### src/rtl/cpu_pkg.sv
// Shared core definitions: datapath width, fetch FSM states, fault filler word
// and the payload held by the fetch output buffer.
package cpu_pkg;

  localparam int unsigned XLEN = 32;

  // Word handed to decode in place of a faulting fetch (addi x0, x0, 0).
  localparam logic [XLEN-1:0] NOP_INST = 32'h0000_0013;

  typedef enum logic [1:0] {
    IDLE = 2'd0,
    REQ  = 2'd1,
    WAIT = 2'd2,
    DROP = 2'd3
  } fetch_state_t;

  typedef struct packed {
    logic [XLEN-1:0] inst;
    logic [XLEN-1:0] pc;
    logic            fault;
  } fetch_entry_t;

endpackage

### src/rtl/inst_fetch_if.sv
// Instruction-memory valid/ready bus between the fetch stage and imem.
//   master (fetch): drives request valid/addr, receives ready and the response.
//   slave  (imem) : the mirror image.
interface inst_fetch_if;
  import cpu_pkg::*;

  logic            imem_req_valid;
  logic [XLEN-1:0] imem_req_addr;
  logic            imem_req_ready;
  logic            imem_rsp_valid;
  logic [XLEN-1:0] imem_rsp_data;
  logic            imem_rsp_err;

  modport master (
    output imem_req_valid, imem_req_addr,
    input  imem_req_ready, imem_rsp_valid, imem_rsp_data, imem_rsp_err
  );

  modport slave (
    input  imem_req_valid, imem_req_addr,
    output imem_req_ready, imem_rsp_valid, imem_rsp_data, imem_rsp_err
  );

endinterface

### src/rtl/inst_buf.sv
// One-entry valid/ready holding register for a fetched instruction.
//   load    : capture d and set valid
//   consume : decode took the entry (clears valid unless reloaded)
//   clear   : flush, wins over load and consume
//   valid/q : registered buffer state
module inst_buf
  import cpu_pkg::*;
(
  input  logic         clk,
  input  logic         rst_n,
  input  logic         load,
  input  logic         consume,
  input  logic         clear,
  input  fetch_entry_t d,
  output logic         valid,
  output fetch_entry_t q
);

  always_ff @(posedge clk or negedge rst_n) begin
    if (!rst_n) begin
      valid <= 1'b0;
      q     <= '0;
    end else if (clear) begin
      valid <= 1'b0;
    end else if (load) begin
      valid <= 1'b1;
      q     <= d;
    end else if (consume) begin
      valid <= 1'b0;
    end
  end

endmodule

### src/rtl/inst_fetch.sv
// Instruction fetch stage: accepts a fetch address, issues a single imem
// request, and parks the returned word in a one-entry buffer for decode.
// Handles redirect flushes (in-flight responses are dropped) and misaligned
// addresses (faulted NOP, no memory access).
//   clk, rst_n            : clock, async active-low reset
//   pc_i/pc_valid/pc_ready: fetch address handshake
//   flush                 : redirect, abandons pending fetch and buffer
//   imem                  : instruction memory bus (master side)
//   inst_*                : buffered instruction towards decode
//   busy                  : a memory transaction is in progress
module inst_fetch
  import cpu_pkg::*;
(
  input  logic            clk,
  input  logic            rst_n,
  input  logic [XLEN-1:0] pc_i,
  input  logic            pc_valid,
  output logic            pc_ready,
  input  logic            flush,
  inst_fetch_if.master    imem,
  output logic            inst_valid,
  input  logic            inst_ready,
  output logic [XLEN-1:0] inst_o,
  output logic [XLEN-1:0] inst_pc_o,
  output logic            inst_fault_o,
  output logic            busy
);

  fetch_state_t    state;
  logic            drop_pend;
  logic            req_valid;
  logic [XLEN-1:0] req_addr;

  logic            pc_accept;
  logic            pc_misaligned;
  logic            rsp_load;
  logic            mis_load;
  fetch_entry_t    buf_d;
  fetch_entry_t    buf_q;

  assign imem.imem_req_valid = req_valid;
  assign imem.imem_req_addr  = req_addr;

  assign pc_ready      = (state == IDLE) & ~flush & (~inst_valid | inst_ready);
  assign pc_accept     = pc_valid & pc_ready;
  assign pc_misaligned = (pc_i[1:0] != 2'b00);
  assign busy          = (state != IDLE);

  // A response in WAIT is only kept if no redirect arrives alongside it.
  assign rsp_load = (state == WAIT) & imem.imem_rsp_valid & ~flush;
  assign mis_load = pc_accept & pc_misaligned;

  // Buffer payload: memory response, otherwise the misaligned-fault filler.
  always_comb begin
    buf_d.inst  = NOP_INST;
    buf_d.pc    = pc_i;
    buf_d.fault = 1'b1;
    if (rsp_load) begin
      buf_d.inst  = imem.imem_rsp_data;
      buf_d.pc    = req_addr;
      buf_d.fault = imem.imem_rsp_err;
    end
  end

  // Fetch FSM with request register and pending-drop flag.
  always_ff @(posedge clk or negedge rst_n) begin
    if (!rst_n) begin
      state     <= IDLE;
      drop_pend <= 1'b0;
      req_valid <= 1'b0;
      req_addr  <= '0;
    end else begin
      case (state)
        IDLE: begin
          if (pc_accept && !pc_misaligned) begin
            req_addr  <= pc_i;
            req_valid <= 1'b1;
            drop_pend <= 1'b0;
            state     <= REQ;
          end
        end
        REQ: begin
          // Request must complete even when flushed; remember to drop its reply.
          if (imem.imem_req_ready) begin
            req_valid <= 1'b0;
            drop_pend <= 1'b0;
            state     <= (flush || drop_pend) ? DROP : WAIT;
          end else if (flush) begin
            drop_pend <= 1'b1;
          end
        end
        WAIT: begin
          if (imem.imem_rsp_valid) begin
            state <= IDLE;
          end else if (flush) begin
            state <= DROP;
          end
        end
        DROP: begin
          if (imem.imem_rsp_valid) begin
            state <= IDLE;
          end
        end
        default: state <= IDLE;
      endcase
    end
  end

  inst_buf u_buf (
    .clk     (clk),
    .rst_n   (rst_n),
    .load    (rsp_load | mis_load),
    .consume (inst_valid & inst_ready),
    .clear   (flush),
    .d       (buf_d),
    .valid   (inst_valid),
    .q       (buf_q)
  );

  assign inst_o       = buf_q.inst;
  assign inst_pc_o    = buf_q.pc;
  assign inst_fault_o = buf_q.fault;

endmodule
### src/flat_wrapper.sv
// flat-port wrapper written by rule: the top's interface ports become plain ports
module inst_fetch_flat import cpu_pkg::*;
  (clk, rst_n, pc_i, pc_valid, pc_ready, flush, inst_valid, inst_ready, inst_o, inst_pc_o, inst_fault_o, busy, imem_imem_req_valid, imem_imem_req_addr, imem_imem_req_ready, imem_imem_rsp_valid, imem_imem_rsp_data, imem_imem_rsp_err);
  inst_fetch_if imem_i ();
  input  logic clk;
  input  logic rst_n;
  input  logic [XLEN-1:0] pc_i;
  input  logic pc_valid;
  output logic pc_ready;
  input  logic flush;
  output logic inst_valid;
  input  logic inst_ready;
  output logic [XLEN-1:0] inst_o;
  output logic [XLEN-1:0] inst_pc_o;
  output logic inst_fault_o;
  output logic busy;
  output wire logic [$bits(imem_i.imem_req_valid)-1:0] imem_imem_req_valid;
  output wire logic [$bits(imem_i.imem_req_addr)-1:0] imem_imem_req_addr;
  input wire logic [$bits(imem_i.imem_req_ready)-1:0] imem_imem_req_ready;
  input wire logic [$bits(imem_i.imem_rsp_valid)-1:0] imem_imem_rsp_valid;
  input wire logic [$bits(imem_i.imem_rsp_data)-1:0] imem_imem_rsp_data;
  input wire logic [$bits(imem_i.imem_rsp_err)-1:0] imem_imem_rsp_err;
  assign imem_imem_req_valid = imem_i.imem_req_valid;
  assign imem_imem_req_addr = imem_i.imem_req_addr;
  assign imem_i.imem_req_ready = imem_imem_req_ready;
  assign imem_i.imem_rsp_valid = imem_imem_rsp_valid;
  assign imem_i.imem_rsp_data = imem_imem_rsp_data;
  assign imem_i.imem_rsp_err = imem_imem_rsp_err;
  inst_fetch u_core (.clk(clk), .rst_n(rst_n), .pc_i(pc_i), .pc_valid(pc_valid), .pc_ready(pc_ready), .flush(flush), .imem(imem_i), .inst_valid(inst_valid), .inst_ready(inst_ready), .inst_o(inst_o), .inst_pc_o(inst_pc_o), .inst_fault_o(inst_fault_o), .busy(busy));
endmodule
### config.mk
export PLATFORM = ihp-sg13g2
export DESIGN_NAME = inst_fetch_flat
export DESIGN_NICKNAME = d
export VERILOG_FILES = /design/src/rtl/cpu_pkg.sv /design/src/rtl/inst_fetch_if.sv /design/src/rtl/inst_buf.sv /design/src/rtl/inst_fetch.sv /design/src/flat_wrapper.sv
export SDC_FILE = /design/constraint.sdc
export NUM_CORES = 1
export LEC_CHECK = 0
export ABC_AREA = 1
export BUFFER_PORTS_ARGS = -buffer_cell sg13g2_buf_2
export CORE_MARGIN = 20
export CORE_UTILIZATION = 26
export CTS_CLUSTER_DIAMETER = 40
export DETAILED_ROUTE_END_ITERATION = 8
export PLACE_DENSITY_LB_ADDON = 0.1
export SETUP_SLACK_MARGIN = 0.15
export SLEW_MARGIN = 20
export SYNTH_ARGS = -nofsm -noshare
export SYNTH_HDL_FRONTEND = slang
export SYNTH_SLANG_ARGS = --single-unit
### constraint.sdc
create_clock -name clk -period 1.3 [get_ports clk]
set_input_delay 0.065 -clock clk [delete_from_list [all_inputs] [get_ports clk]]
set_output_delay 0.065 -clock clk [all_outputs]
set_load 0.02 [all_outputs]
### Yosys cells after proc, flatten, opt, wreduce, memory -nomap -nowiden

Cells that the tools add are included.

* bits in registers: 102
* output and inout port bits: 101

* reduce and logical (&&, ||, !) cells: 13
* equal/unequal tests: 8
* muxes and demuxes: 18
* bitwise gates (word level): 11

Operators by type and width (number)
* 65-bit 2-to-1 mux: 1
* 2-bit 2-to-1 mux: 5
* 1-bit 2-to-1 mux: 9
* 2-bit case mux with 4 select lines: 1
* 1-bit AND: 7
* 2-bit != test, second input constant: 3
* 3-bit != test, second input constant: 2
* 3-bit AND reduction: 2
* 2-bit nonzero test: 3
* 2-bit == test, second input constant: 2
* 1-bit case mux with 2 select lines: 2
* 2-bit AND reduction: 2
* 4-bit AND reduction: 1
* 3-bit nonzero test: 1
* 2-bit by 1-bit == test with 1-bit output, second input constant: 1
* 2-bit zero test: 1
* 1-bit NOT: 2
* 1-bit OR: 2
* 1-bit logical AND: 1
* 1-bit zero test: 1
* 1-bit logical OR: 1

### Logic depth before layout (Yosys ltp)

Gate-level depths: netlist of the first run.

* depth in word-level cells: 8
* mapped depth: 8

### Hierarchy

Synthesis of the first run repeated with hierarchy kept, for this count alone.

* cells, all modules: 572
* area, all modules: 8814.4 um^2

Modules (own cells, without submodules)
* inst_buf: instances 1, area each 5049.5 um^2, cells an instance 287
* inst_fetch: instances 1, area each 3764.9 um^2, cells an instance 285

### Worst setup path after synthesis of the first run

OpenSTA, ideal clock, no wires.

* kind: register -> register
* start: reg u_core.u_buf.valid
* end: reg u_core.u_buf.q[35] (netlist bit)
* stages on the path, launching flop included: 9
* period minus slack after synthesis: 0.899 ns
* data arrival time: 0.773 ns
* setup slack: 0.401 ns
* path buffers: 2
* cells stage by stage: dfrbpq_1 nand2b_1 nand2_1 nor2b_1 nand2b_1 nand2_2 buf_8 buf_8 o21ai_1

* word-level cells in the longest chain between the ends: 7

Ends and longest elaborated chain
* from (decl): line inst_buf.sv:15 `output logic valid,`
* from (signal assigned): line inst_buf.sv:21 `valid <= 1'b0;`
* from (signal assigned): line inst_buf.sv:24 `valid <= 1'b0;`
* from (signal assigned): line inst_buf.sv:26 `valid <= 1'b1;`
* 1-bit NOT: line inst_fetch.sv:44 `assign pc_ready = (state == IDLE) & ~flush & (~inst_valid | inst_ready);`
* 1-bit OR: line inst_fetch.sv:44
* 1-bit AND: line inst_fetch.sv:44
* 1-bit AND: line inst_fetch.sv:45 `assign pc_accept = pc_valid & pc_ready;`
* 1-bit AND: line inst_fetch.sv:51 `assign mis_load = pc_accept & pc_misaligned;`
* 1-bit OR: line inst_fetch.sv:112 `.load (rsp_load | mis_load),`
* 2-bit AND reduction (no source line)
* to (signal assigned): line inst_buf.sv:22 `q <= '0;`
* to (signal assigned): line inst_buf.sv:27 `q <= d;`
* to (decl): line inst_buf.sv:16 `output fetch_entry_t q`

Every way passes these cells.
A chain may end at the register's enable or synchronous reset.

### Final worst setup path of the first run

* start: reg u_core.state[0]
* end: reg u_core.u_buf.q[54] (netlist bit)

* word-level cells in the longest chain between the ends: 7
* elaborated cells on any way between the ends: 11

Ends and longest elaborated chain
* from (decl): line inst_fetch.sv:29 `fetch_state_t state;`
* from (signal assigned): line inst_fetch.sv:87 `state <= (flush || drop_pend) ? DROP : WAIT;`
* 2-bit zero test: line inst_fetch.sv:44
* 1-bit AND (2 in series): line inst_fetch.sv:44
* 1-bit AND: line inst_fetch.sv:45
* 1-bit AND: line inst_fetch.sv:51
* 1-bit OR: line inst_fetch.sv:112
* 2-bit AND reduction (no source line)

Parallel ways exist; a longest one is shown, timed or not.

==> results of run 1 <==
## stage by stage
| stage | setup WS (ns) | instance area (um2) | hold WS (ns) |
|---|---|---|---|
| 2_1_floorplan | 0.401 | 8110 | 0.147 |
| 3_3_place_gp | 0.145 | 9990 | 0.234 |
| 3_5_place_dp | 0.0425 | 10000 | 0.235 |
| 4_1_cts | 0.153 | 11900 | 0.0204 |
| 5_1_grt | 0.135 | 12000 | 0.0453 |
| 6_report | 0.223 | 12000 | 0.0380 |
## cell usage after synthesis
| cell | n |
|---|---|
| nor2b_1 | 1 |
| nand2_1 | 69 |
| a21oi_1 | 64 |
| buf_1 | 8 |
| and2_1 | 1 |
| o21ai_1 | 67 |
| nand3_1 | 1 |
| nor2_1 | 68 |
| nand4_1 | 1 |
| buf_2 | 13 |
| nand2_2 | 1 |
| nor3_2 | 2 |
| inv_2 | 1 |
| a22oi_1 | 5 |
| inv_1 | 76 |
| dfrbpq_1 | 102 |
| buf_8 | 7 |
| nand2b_1 | 4 |
## power by group through the flow
stage / clock (mW) / sequential (mW) / combinational (mW)
4_1_cts: 2.89 / 6.34 / 3.27
3_5_place_dp: 0 / 6.36 / 3.13
6_report: 2.82 / 6.31 / 3.23
2_1_floorplan: 0 / 6.94 / 1.00
5_1_grt: 3.03 / 6.42 / 3.57
3_3_place_gp: 0 / 6.37 / 3.11
## path summary, 6_finish.rpt
kind                                            startpoint                             to  slack (ns)  cells after the start
worst max-delay path                       u_core.state[0]             u_core.u_buf.q[54]        0.22                      9
worst min-delay path                                 rst_n  u_core.imem.imem_req_addr[22]        0.04                      1
worst max register to register             u_core.state[0]             u_core.u_buf.q[54]        0.22                      9
worst min register to register  u_core.imem.imem_req_valid     u_core.imem.imem_req_valid        0.29                      2
max in group asynchronous                            rst_n             u_core.u_buf.q[57]        0.82                      3
min in group clk                       imem_imem_req_ready               u_core.drop_pend        0.04                      3
## repair_timing
action	4_1_cts	5_1_grt
pin swaps	0	3
cloned	0	0
resized for setup	5	23
setup buffers	0	3
hold endpoints to repair	79	0
setup endpoints to repair	11	68
hold buffers	66	0
## kinds of logic after synthesis
kind of cell | share of synthesized area
compound gates | 0.153
flops | 0.616
simple gates | 0.137
buf+inv | 0.0939
## layer usage
layer	share of wire	track usage
Metal5	0	0
Metal2	0.50	0.132
Metal3	0.50	0.104
Metal4	0.0071	0
## layout make-up
class / instances / area [um2]
clock inverters: 10 / 54.4
flip-flops and latches: 102 / 5000
fillers: 1910 / 18600
multi-input cells: 284 / 2370
repair buffers: 311 / 3410
inverters: 77 / 421
clock buffers: 17 / 749
## sequential cells by signal, indices dropped and copies added (netlist names)
signal                      count
u_core.u_buf.q                 65
u_core.state                    2
u_core.u_buf.valid              1
u_core.imem.imem_req_addr      32
u_core.imem.imem_req_valid      1
u_core.drop_pend                1
## cells in the final DEF (no fill, tap or decap)
cell type	count
o21ai_1	67
nor2b_1	1
buf_8	12
nand2_1	67
nand2_2	3
buf_4	4
buf_16	16
nor3_2	2
dlygate4sd3_1	65
a22oi_1	5
nor2_1	68
dfrbpq_1	99
inv_1	86
inv_2	1
and2_1	1
dlygate4sd2_1	1
a21oi_1	64
buf_1	40
dfrbpq_2	3
buf_2	190
nand3_1	1
nand4_1	1
nand2b_1	3
nand2b_2	1
==> impl_results.md, run 1 <==
* Top cell type's share of synthesized area at 0.616
* Sequential-to-total area share from yosys stat at 0.616
* Clock net sink count at 102
* Ys Warns at 1
* Post-Syn Area per Cell at 16.5 um2
* Worst Tran Pin Value at 0.239 ns
* Initial core utilization at 0.265
* Rows at 46
* Post-DRT Antenna Nets at 0
* Aggregate global routing overflow at 0
* Sw Share at 0.263
* Setup CP Type: register to register
* Area growth syn-to-layout at 47.9%
* WL/cell at 25.4 um
* Final WL at 20300 um
* WP data arrival at 1.26 ns
* Fin util at 0.392
* Final Critical Period at 1.08 ns
* Later-pin clock latency in the skew report at 0.31 ns
* Post-layout net count at 865
* Cells after DPL at 705
* Non-Filler Instances at roughly 800
* Detail Route Metal3 WL at about 10000 um
* Layout Skew at 0.0189 ns
* Delay-heaviest family, CP: simple AND/OR/NAND/NOR gates
* Num CTS Buffers at 17
* Register share of total power at 0.510
* Vias in the first global route at about 4500
* Cell area after synthesis at 0.00811 mm2
* Relative slew slack at 0.905
* Unique masters post-synth at 18
* Largest area contributor in the netlist: dfrbpq_1
* Final hold violation count at 0
* Drc violations at 0
* N_diodes at 0
* PwrDens at between 1000 and 1500 mW/mm2
* Startpoint types: register
* Metal4 wire len at 144 um
* Vias per inst at 5.17
* Clk network pwr share at 0.228
* Total power at 12.4 mW
* DRT iter0 DRCs at around 130
* Largest net degree at the start of global routing at 17
* Critical path's slowest cell: dfrbpq_2
* Maximum root-to-sink buffer count at 2
* Die Footprint at 0.0469 mm2
* Final setup viols at 0
* Fmax at 0.928 GHz
* Worst path required time at 1.49 ns
* Clock root cell: buf_8
* Total GRT Usage at 0.0586
* Vias post-DR at 4145
* Unrepaired setup endpoints after global routing: true
* Peak VDD IR at 26.7 mV
* Cells after Synth at slightly below 500
* Die width at 217 um
* Post-synth net total at roughly 560
* Crit-path cells: nor3_2, nand2_2, nor2b_1, nand2b_1, nand2_2, buf_8, buf_8, buf_2, o21ai_1
* Crit path buf inv count at 3
* Htree depth at 4
* Violated checks: fanout limit
* Period utilization at 0.828
* Port Buf Inserts at ~170
* Die height at 217 um
* # IOs at 173
* Max-fanout violation count at 1
* Status: complete, but fails checks
* Core Box Area at 0.0306 mm2
* CTS clk-pin slew, worst paths at 0.03 ns
* Pint at 9.10 mW
* First-pass iteration count of the detailed router at 4
* Share of cells above drive strength 1 at 0.290
* Setup_tns at 0 ns
* Final Max Tran Viols at 0
* Worst-path maximum fanout at 8
* Net Sw Power at between 3 and 4 mW
* Max_cap viols at 0
* Ranking of synthesized cells by area: dfrbpq_1 (62%), o21ai_1 (7.5%), a21oi_1 (7.2%)
* Post-DP HPWL at 16300 um
* Worst hold-check path type: input pin to async pin
* Initial antenna violation count at 0
* Max incr delay on CP at 0.20 ns
* Combinational share of power at 0.261
* Leakage at 1260 nW
* Post-synthesis register bit count at 102
* CTS tree: done
* GP Congestion at 0.575
* Crit end category: register
* Tapcell Cnt at 0
* Routed length on Metal2 at roughly 10000 um
* First-pass GRT wire length at between 30000 and 40000 um
No activity file was read; power rests on OpenSTA's default activity.
==> run 2, diff against run 1 <==
Clock period 1.3 ns to 1 ns, I/O delays scaled along.
==> impl_results.md, run 2 (synthesis results as in run 1) <==
* Die height at 217 um (unchanged)
* Max_cap viols at 0 (unchanged)
* Register share of total power at 0.480 (-0.030)
* Reg2Reg Depth at 7 (-2)
* Fmax at 0.917 GHz (-1.3%)
* Clk network pwr share at 0.220 (-0.008)
* Core Box Area at 0.0306 mm2 (unchanged)
* Total GRT Usage at 0.0620 (+0.00335)
* Layout Skew at 0.0177 ns (-0.00117 ns)
* GP Congestion at 0.575 (about the same)
* Area growth syn-to-layout at 68.9%
* Worst Tran Pin Value at 0.233 ns (-0.00666 ns)
* First-pass GRT wire length at 32700 um (+5.5%)
* Crit end category: register
* WL/cell at 26.2 um (+3.3%)
* Total power at 17.2 mW (+39%)
* WHS at 0.0421 ns (+0.00415 ns)
* Pint at 12.6 mW (+38%)
* Number of fill cells at 1812 (-5.1%)
* Routed length on Metal2 at 11400 um (+13%)
* Metal4 wire len at 40 um (-72%)
* Non-Filler Instances at 837 (+4.5%)
* Peak VDD IR at 26.6 mV (-0.51%)
* Largest net degree at the start of global routing at 17 (unchanged)
* Final Critical Period at 1.09 ns (+0.0137 ns)
* Final Max Tran Viols at 0 (unchanged)
* Startpoint types: register
* Unrepaired setup endpoints after global routing: true
* Vias post-DR at 4299 (+3.7%)
* Relative slew slack at 0.907 (+0.00265)
* Worst-path maximum fanout at 8 (unchanged)
* Status: complete, but fails checks
* Htree depth at 4 (unchanged)
* Port Buf Inserts at 172 (unchanged)
* Final setup viols at 65 (+65)
* Setup CP Type: register to register
* Rows at 46 (unchanged)
* Max FFs per register at 65 (unchanged)
* Drc violations at 0 (unchanged)
* Commonest non-fill, non-tap cell in the layout: buf_2
* N_diodes at 0 (unchanged)
* Setup ws final at -0.0907 ns (-0.314 ns)
* Clock root cell: buf_8
* Worst hold-check path type: input pin to register
* PwrDens at 1250 mW/mm2 (+22%)
* Vias in the first global route at 4672 (+3.6%)
* Post-DP HPWL at 16800 um (+3.0%)
* Maximum root-to-sink buffer count at 2 (unchanged)
* Violated checks: fanout limit, setup timing
* Tapcell Cnt at 0 (unchanged)
* Max-fanout violation count at 1 (unchanged)
* Die Footprint at 0.0469 mm2 (unchanged)
* Net Sw Power at 4.56 mW (+40%)
* Aggregate global routing overflow at 0 (unchanged)
* Combinational share of power at 0.300 (+0.039)
* Share of cells above drive strength 1 at 0.417 (+0.127)
* Vias per inst at 5.14 (-0.75%)
* CTS tree: done
* Hold depth at 3
* Detail Route Metal3 WL at 10500 um (+4.2%)
* WP data arrival at 1.26 ns (about the same)
* Area of the multi-input gates at 0.00264 mm2 (+11%)
* Final WL at 22000 um (+8.0%)
* Cells after DPL at 722 (+2.4%)
* Fin util at 0.447 (+0.0554)
* Initial antenna violation count at 0 (unchanged)
* Final hold violation count at 0 (unchanged)
* # IOs at 173 (unchanged)
* Post-layout net count at 896 (+3.6%)
* Later-pin clock latency in the skew report at 0.31 ns (about the same)
* Final Cell Area at 0.0137 mm2 (+14%)
* Worst path required time at 1.17 ns (-0.32 ns)
* DRT iter0 DRCs at 156 (+24%)
* Sw Share at 0.266 (+0.00221)
* Num CTS Buffers at 17 (unchanged)
* Clock net sink count at 102 (unchanged)
* CTS clk-pin slew, worst paths at 0.03 ns (about the same)
* Setup_tns at -2.97 ns (-2.97 ns)
* DP Worst Slack at -0.147 ns (-0.189 ns)
* Period utilization at 1.09 (+0.262)
* Die width at 217 um (unchanged)
* Post-DRT Antenna Nets at 0 (unchanged)
* Leakage at 1190 nW (-5.0%)
* DP Area at 0.0103 mm2 (+3.1%)
* Initial core utilization at 0.265 (unchanged)
* Most frequent cells in the layout: buf_2 (193), dfrbpq_1 (99), inv_1 (82), o21ai_1 (67), dlygate4sd3_1 (67)
* Top Layer Used: Metal4
* Reg with most FFs: u_core.u_buf.q
* Register Area at 0.00500 mm2 (unchanged)
* First-pass iteration count of the detailed router at 4 (unchanged)
==> run 2: changes by cell type in the layout (fill, tap and decap cells not counted), moves of 3 or more <==
| cell | before | now |
|---|---|---|
| nor2_2 | 0 | 44 |
| buf_2 | 190 | 193 |
| a21oi_2 | 0 | 19 |
| buf_16 | 16 | 34 |
| buf_8 | 12 | 39 |
| inv_1 | 86 | 82 |
| nor2_1 | 68 | 24 |
| a21oi_1 | 64 | 45 |
| buf_1 | 40 | 27 |
==> run 2: final timing paths <==
kind | from | slack, ns | to
setup / recovery | u_core.state[0] | -0.09 | u_core.imem.imem_req_addr[26]
hold / removal | flush | 0.04 | u_core.u_buf.valid
setup reg to reg | u_core.state[0] | -0.09 | u_core.imem.imem_req_addr[26]
hold reg to reg | u_core.u_buf.q[34] | 0.29 | u_core.u_buf.q[34]
max in group asynchronous | rst_n | 0.58 | u_core.u_buf.q[37]
min in group asynchronous | rst_n | 0.12 | u_core.u_buf.q[3]
==> run 2: layout make-up <==
cell class / instances / area share
Clock buffer: 22 / 0.0573
Inverter: 77 / 0.0326
Timing Repair Buffer: 342 / 0.349
Clock inverter: 10 / 0.00397
Multi-Input combinational cell: 284 / 0.192
Sequential cell: 102 / 0.365
==> run 2: layer usage <==
metal,global-route usage,vias up
Metal2,0.143,1973
Metal3,0.108,10
Metal1,-,2316
Metal5,0,-
Metal4,0,0
==> run 2: critical path, cell delays in order, from the launching register on <==
cell,delay (ns)
dfrbpq_2,0.20
nor3_2,0.12
buf_1,0.09
nand4_1,0.15
buf_8,0.16
buf_16,0.09
buf_2,0.08
a21oi_1,0.08
==> run 2: power by group through the flow <==
stage | clock network, mW | registers, mW | logic [mW]
final | 3.77 | 8.24 | 5.15
after global routing | 4.04 | 8.38 | 5.58
after CTS | 3.89 | 8.27 | 4.99
after detailed placement | 0 | 8.27 | 4.19
after global placement | 0 | 8.27 | 4.14
after floorplan | 0 | 9.03 | 1.31
==> run 2: what timing repair did <==
action / CTS / global route
endpoints found under the hold margin: 85 / 1
hold buffers: 66 / 1
gates cloned: 0 / 0
setup buffers: 12 / 4
setup endpoints to repair: 103 / 104
gates resized for setup: 104 / 71
pin swaps: 4 / 10
==> run 3, diff against run 2 <==
Settings changed: CORE_UTILIZATION 26 to 50, SETUP_SLACK_MARGIN 0.15 to 0.05.
==> impl_results.md, run 3 (synthesis results as in run 1) <==
* Status: complete, but fails checks
* Violated checks: fanout limit, setup timing
* Post-layout net count at 892 (-0.45%)
* Final WL at 22100 um (+0.51%)
* Worst Setup SP: u_core.state[1]
* Layout Skew at 0.00793 ns (-0.00981 ns)
* Setup CP Type: register to register
* Die width at 167 um (-23%)
* R2R Path End: u_core.u_buf.q[49]
* Num CTS Buffers at 17 (unchanged)
* Share of cells above drive strength 1 at 0.441 (+0.0239)
* Worst path required time at 1.20 ns (+0.03 ns)
* Worst hold-check path type: input pin to register
* Critical path's slowest cell: dfrbpq_2
* CTS clk-pin slew, worst paths at 0.04 ns (about the same)
* Post-DP HPWL at 15100 um (-10%)
* DRT iter0 DRCs at 225 (+44%)
* Area growth syn-to-layout at 62.6%
* Largest net degree at the start of global routing at 17 (unchanged)
* Aggregate global routing overflow at 0 (unchanged)
* FF-to-FF setup slack at -0.07 ns (+0.02 ns)
* Die Footprint at 0.0280 mm2 (-40%)
* Worst Setup EP: u_core.u_buf.q[49]
* Setup ws final at -0.0690 ns (+0.0217 ns)
* Vias in the first global route at 4619 (-1.1%)
* Post-DRT Antenna Nets at 0 (unchanged)
* WL/cell at 26.7 um (+1.6%)
* Peak VDD IR at 12.3 mV (-54%)
* Commonest non-fill, non-tap cell in the layout: buf_2
* Vias post-DR at 4545 (+5.7%)
* Worst hold start: inst_ready
* Rows at 32 (-30%)
* Crit-path cells: nand2_1, nor3_2, buf_8, buf_1, buf_8, buf_1, nand2_1, o21ai_1
* WP data arrival at 1.27 ns (about the same)
* Fmax at 0.935 GHz (+2.0%)
* # IOs at 173 (unchanged)
* Vias per inst at 5.49 (+6.9%)
* Tapcell Cnt at 0 (unchanged)
* Final Max Tran Viols at 0 (unchanged)
* Max_cap viols at 0 (unchanged)
* Maximum root-to-sink buffer count at 2 (unchanged)
* N_diodes at 0 (unchanged)
* Port Buf Inserts at 172 (unchanged)
* Initial core utilization at 0.527 (+0.262)
* Relative slew slack at 0.907 (about the same)
* Reg with most FFs: u_core.u_buf.q
* Startpoint types: register
* Core Box Area at 0.0154 mm2 (-50%)
* Die height at 167 um (-23%)
* CTS tree: done
* Worst-path maximum fanout at 8 (unchanged)
* Final setup viols at 73 (+12%)
* Unrepaired setup endpoints after global routing: true
* First-pass GRT wire length at 32500 um (-0.55%)
* Leakage at 293 nW (-75%)
* FF-to-FF Start: u_core.state[1]
* Htree depth at 4 (unchanged)
* Most frequent cells in the layout: buf_2 (183), dfrbpq_1 (100), inv_1 (82), dlygate4sd3_1 (68), o21ai_1 (67)
* Reg2Reg Depth at 8 (+1)
* Drc violations at 0 (unchanged)
* Initial antenna violation count at 0 (unchanged)
* Final Critical Period at 1.07 ns (-0.0217 ns)
* Worst Tran Pin Value at 0.234 ns (+0.00114 ns)
* Final Cell Area at 0.0132 mm2 (-3.7%)
* DP Worst Slack at -0.0454 ns (+0.101 ns)
* Max-fanout violation count at 1 (unchanged)
* Clock root cell: buf_4
* DP Area at 0.0103 mm2 (unchanged)
* Total power at 15.8 mW (-8.0%)
* Crit end category: register
* Max incr delay on CP at 0.20 ns (about the same)
* Final hold violation count at 0 (unchanged)
* First-pass iteration count of the detailed router at 4 (unchanged)
* PwrDens at 1200 mW/mm2 (-4.4%)
* Total GRT Usage at 0.102 (+0.0400)
* Clock net sink count at 102 (unchanged)
* GP Congestion at 0.561 (-2.4%)
* Max FFs per register at 65 (unchanged)
* Setup_tns at -1.38 ns (+1.59 ns)
* Period utilization at 1.07 (-0.0217)
* Later-pin clock latency in the skew report at 0.34 ns (+0.03 ns)
* WHS at 0.0223 ns (-0.0198 ns)
## run 3: metal layers
layer,vias to the layer above,wire length [um],GRT usage
Metal1,2312,-,-
Metal2,2122,12500,0.275
Metal3,111,9020,0.147
Metal4,0,519,0.00145
Metal5,-,0,0
## run 3: per-stage QoR
stage | cells | util
after global placement | 723 | 0.670
after detailed placement | 723 | 0.670
final | 828 | 0.857
after floorplan | 491 | -
after CTS | 827 | 0.839
after global routing | 828 | 0.857
## run 3: repair_timing
action | in CTS | in global routing
pin swaps | 11 | 14
resized for setup | 146 | 48
endpoints found under the setup margin | 100 | 103
endpoints found under the hold margin | 98 | 2
setup buffers | 10 | 3
hold buffers | 67 | 1
## run 3: worst max-delay path, delay by kind of cell (launching register included)
| kind | cells | cell delay (ns) |
|---|---|---|
| DFF | 1 | 0.20 |
| AOI/OAI and AO/OA | 1 | 0.06 |
| buffers and inverters | 4 | 0.40 |
| and+or+nand+nor | 3 | 0.28 |
## run 3: worst min path at each step
| stage | endpoint | slack, ns | cells after the start |
|---|---|---|---|
| finish | u_core.u_buf.valid | 0.02 | 4 |
| global route | u_core.u_buf.valid | 0.02 | 4 |
| CTS | u_core.imem.imem_req_addr[20] | -0.1 | 3 |
| detailed placement | u_core.u_buf.q[48] | 0.22 | 3 |
| global placement | u_core.u_buf.q[35] | 0.21 | 3 |
| floorplan | u_core.u_buf.valid | 0.13 | 1 |
## run 3: area by class of cell
class / count / area [um2]
flip-flops and latches: 102 / 5000
fillers: 483 / 2190
repair buffers: 338 / 4510
inverters: 77 / 457
clock inverters: 10 / 54.4
clock buffers: 17 / 392
multi-input cells: 284 / 2780
## run 3: power by group
group	switching, mW	internal (mW)	total (mW)
combinational	2.84	2.45	5.29
sequential	0.621	7.64	8.26
clock	1.01	1.24	2.25
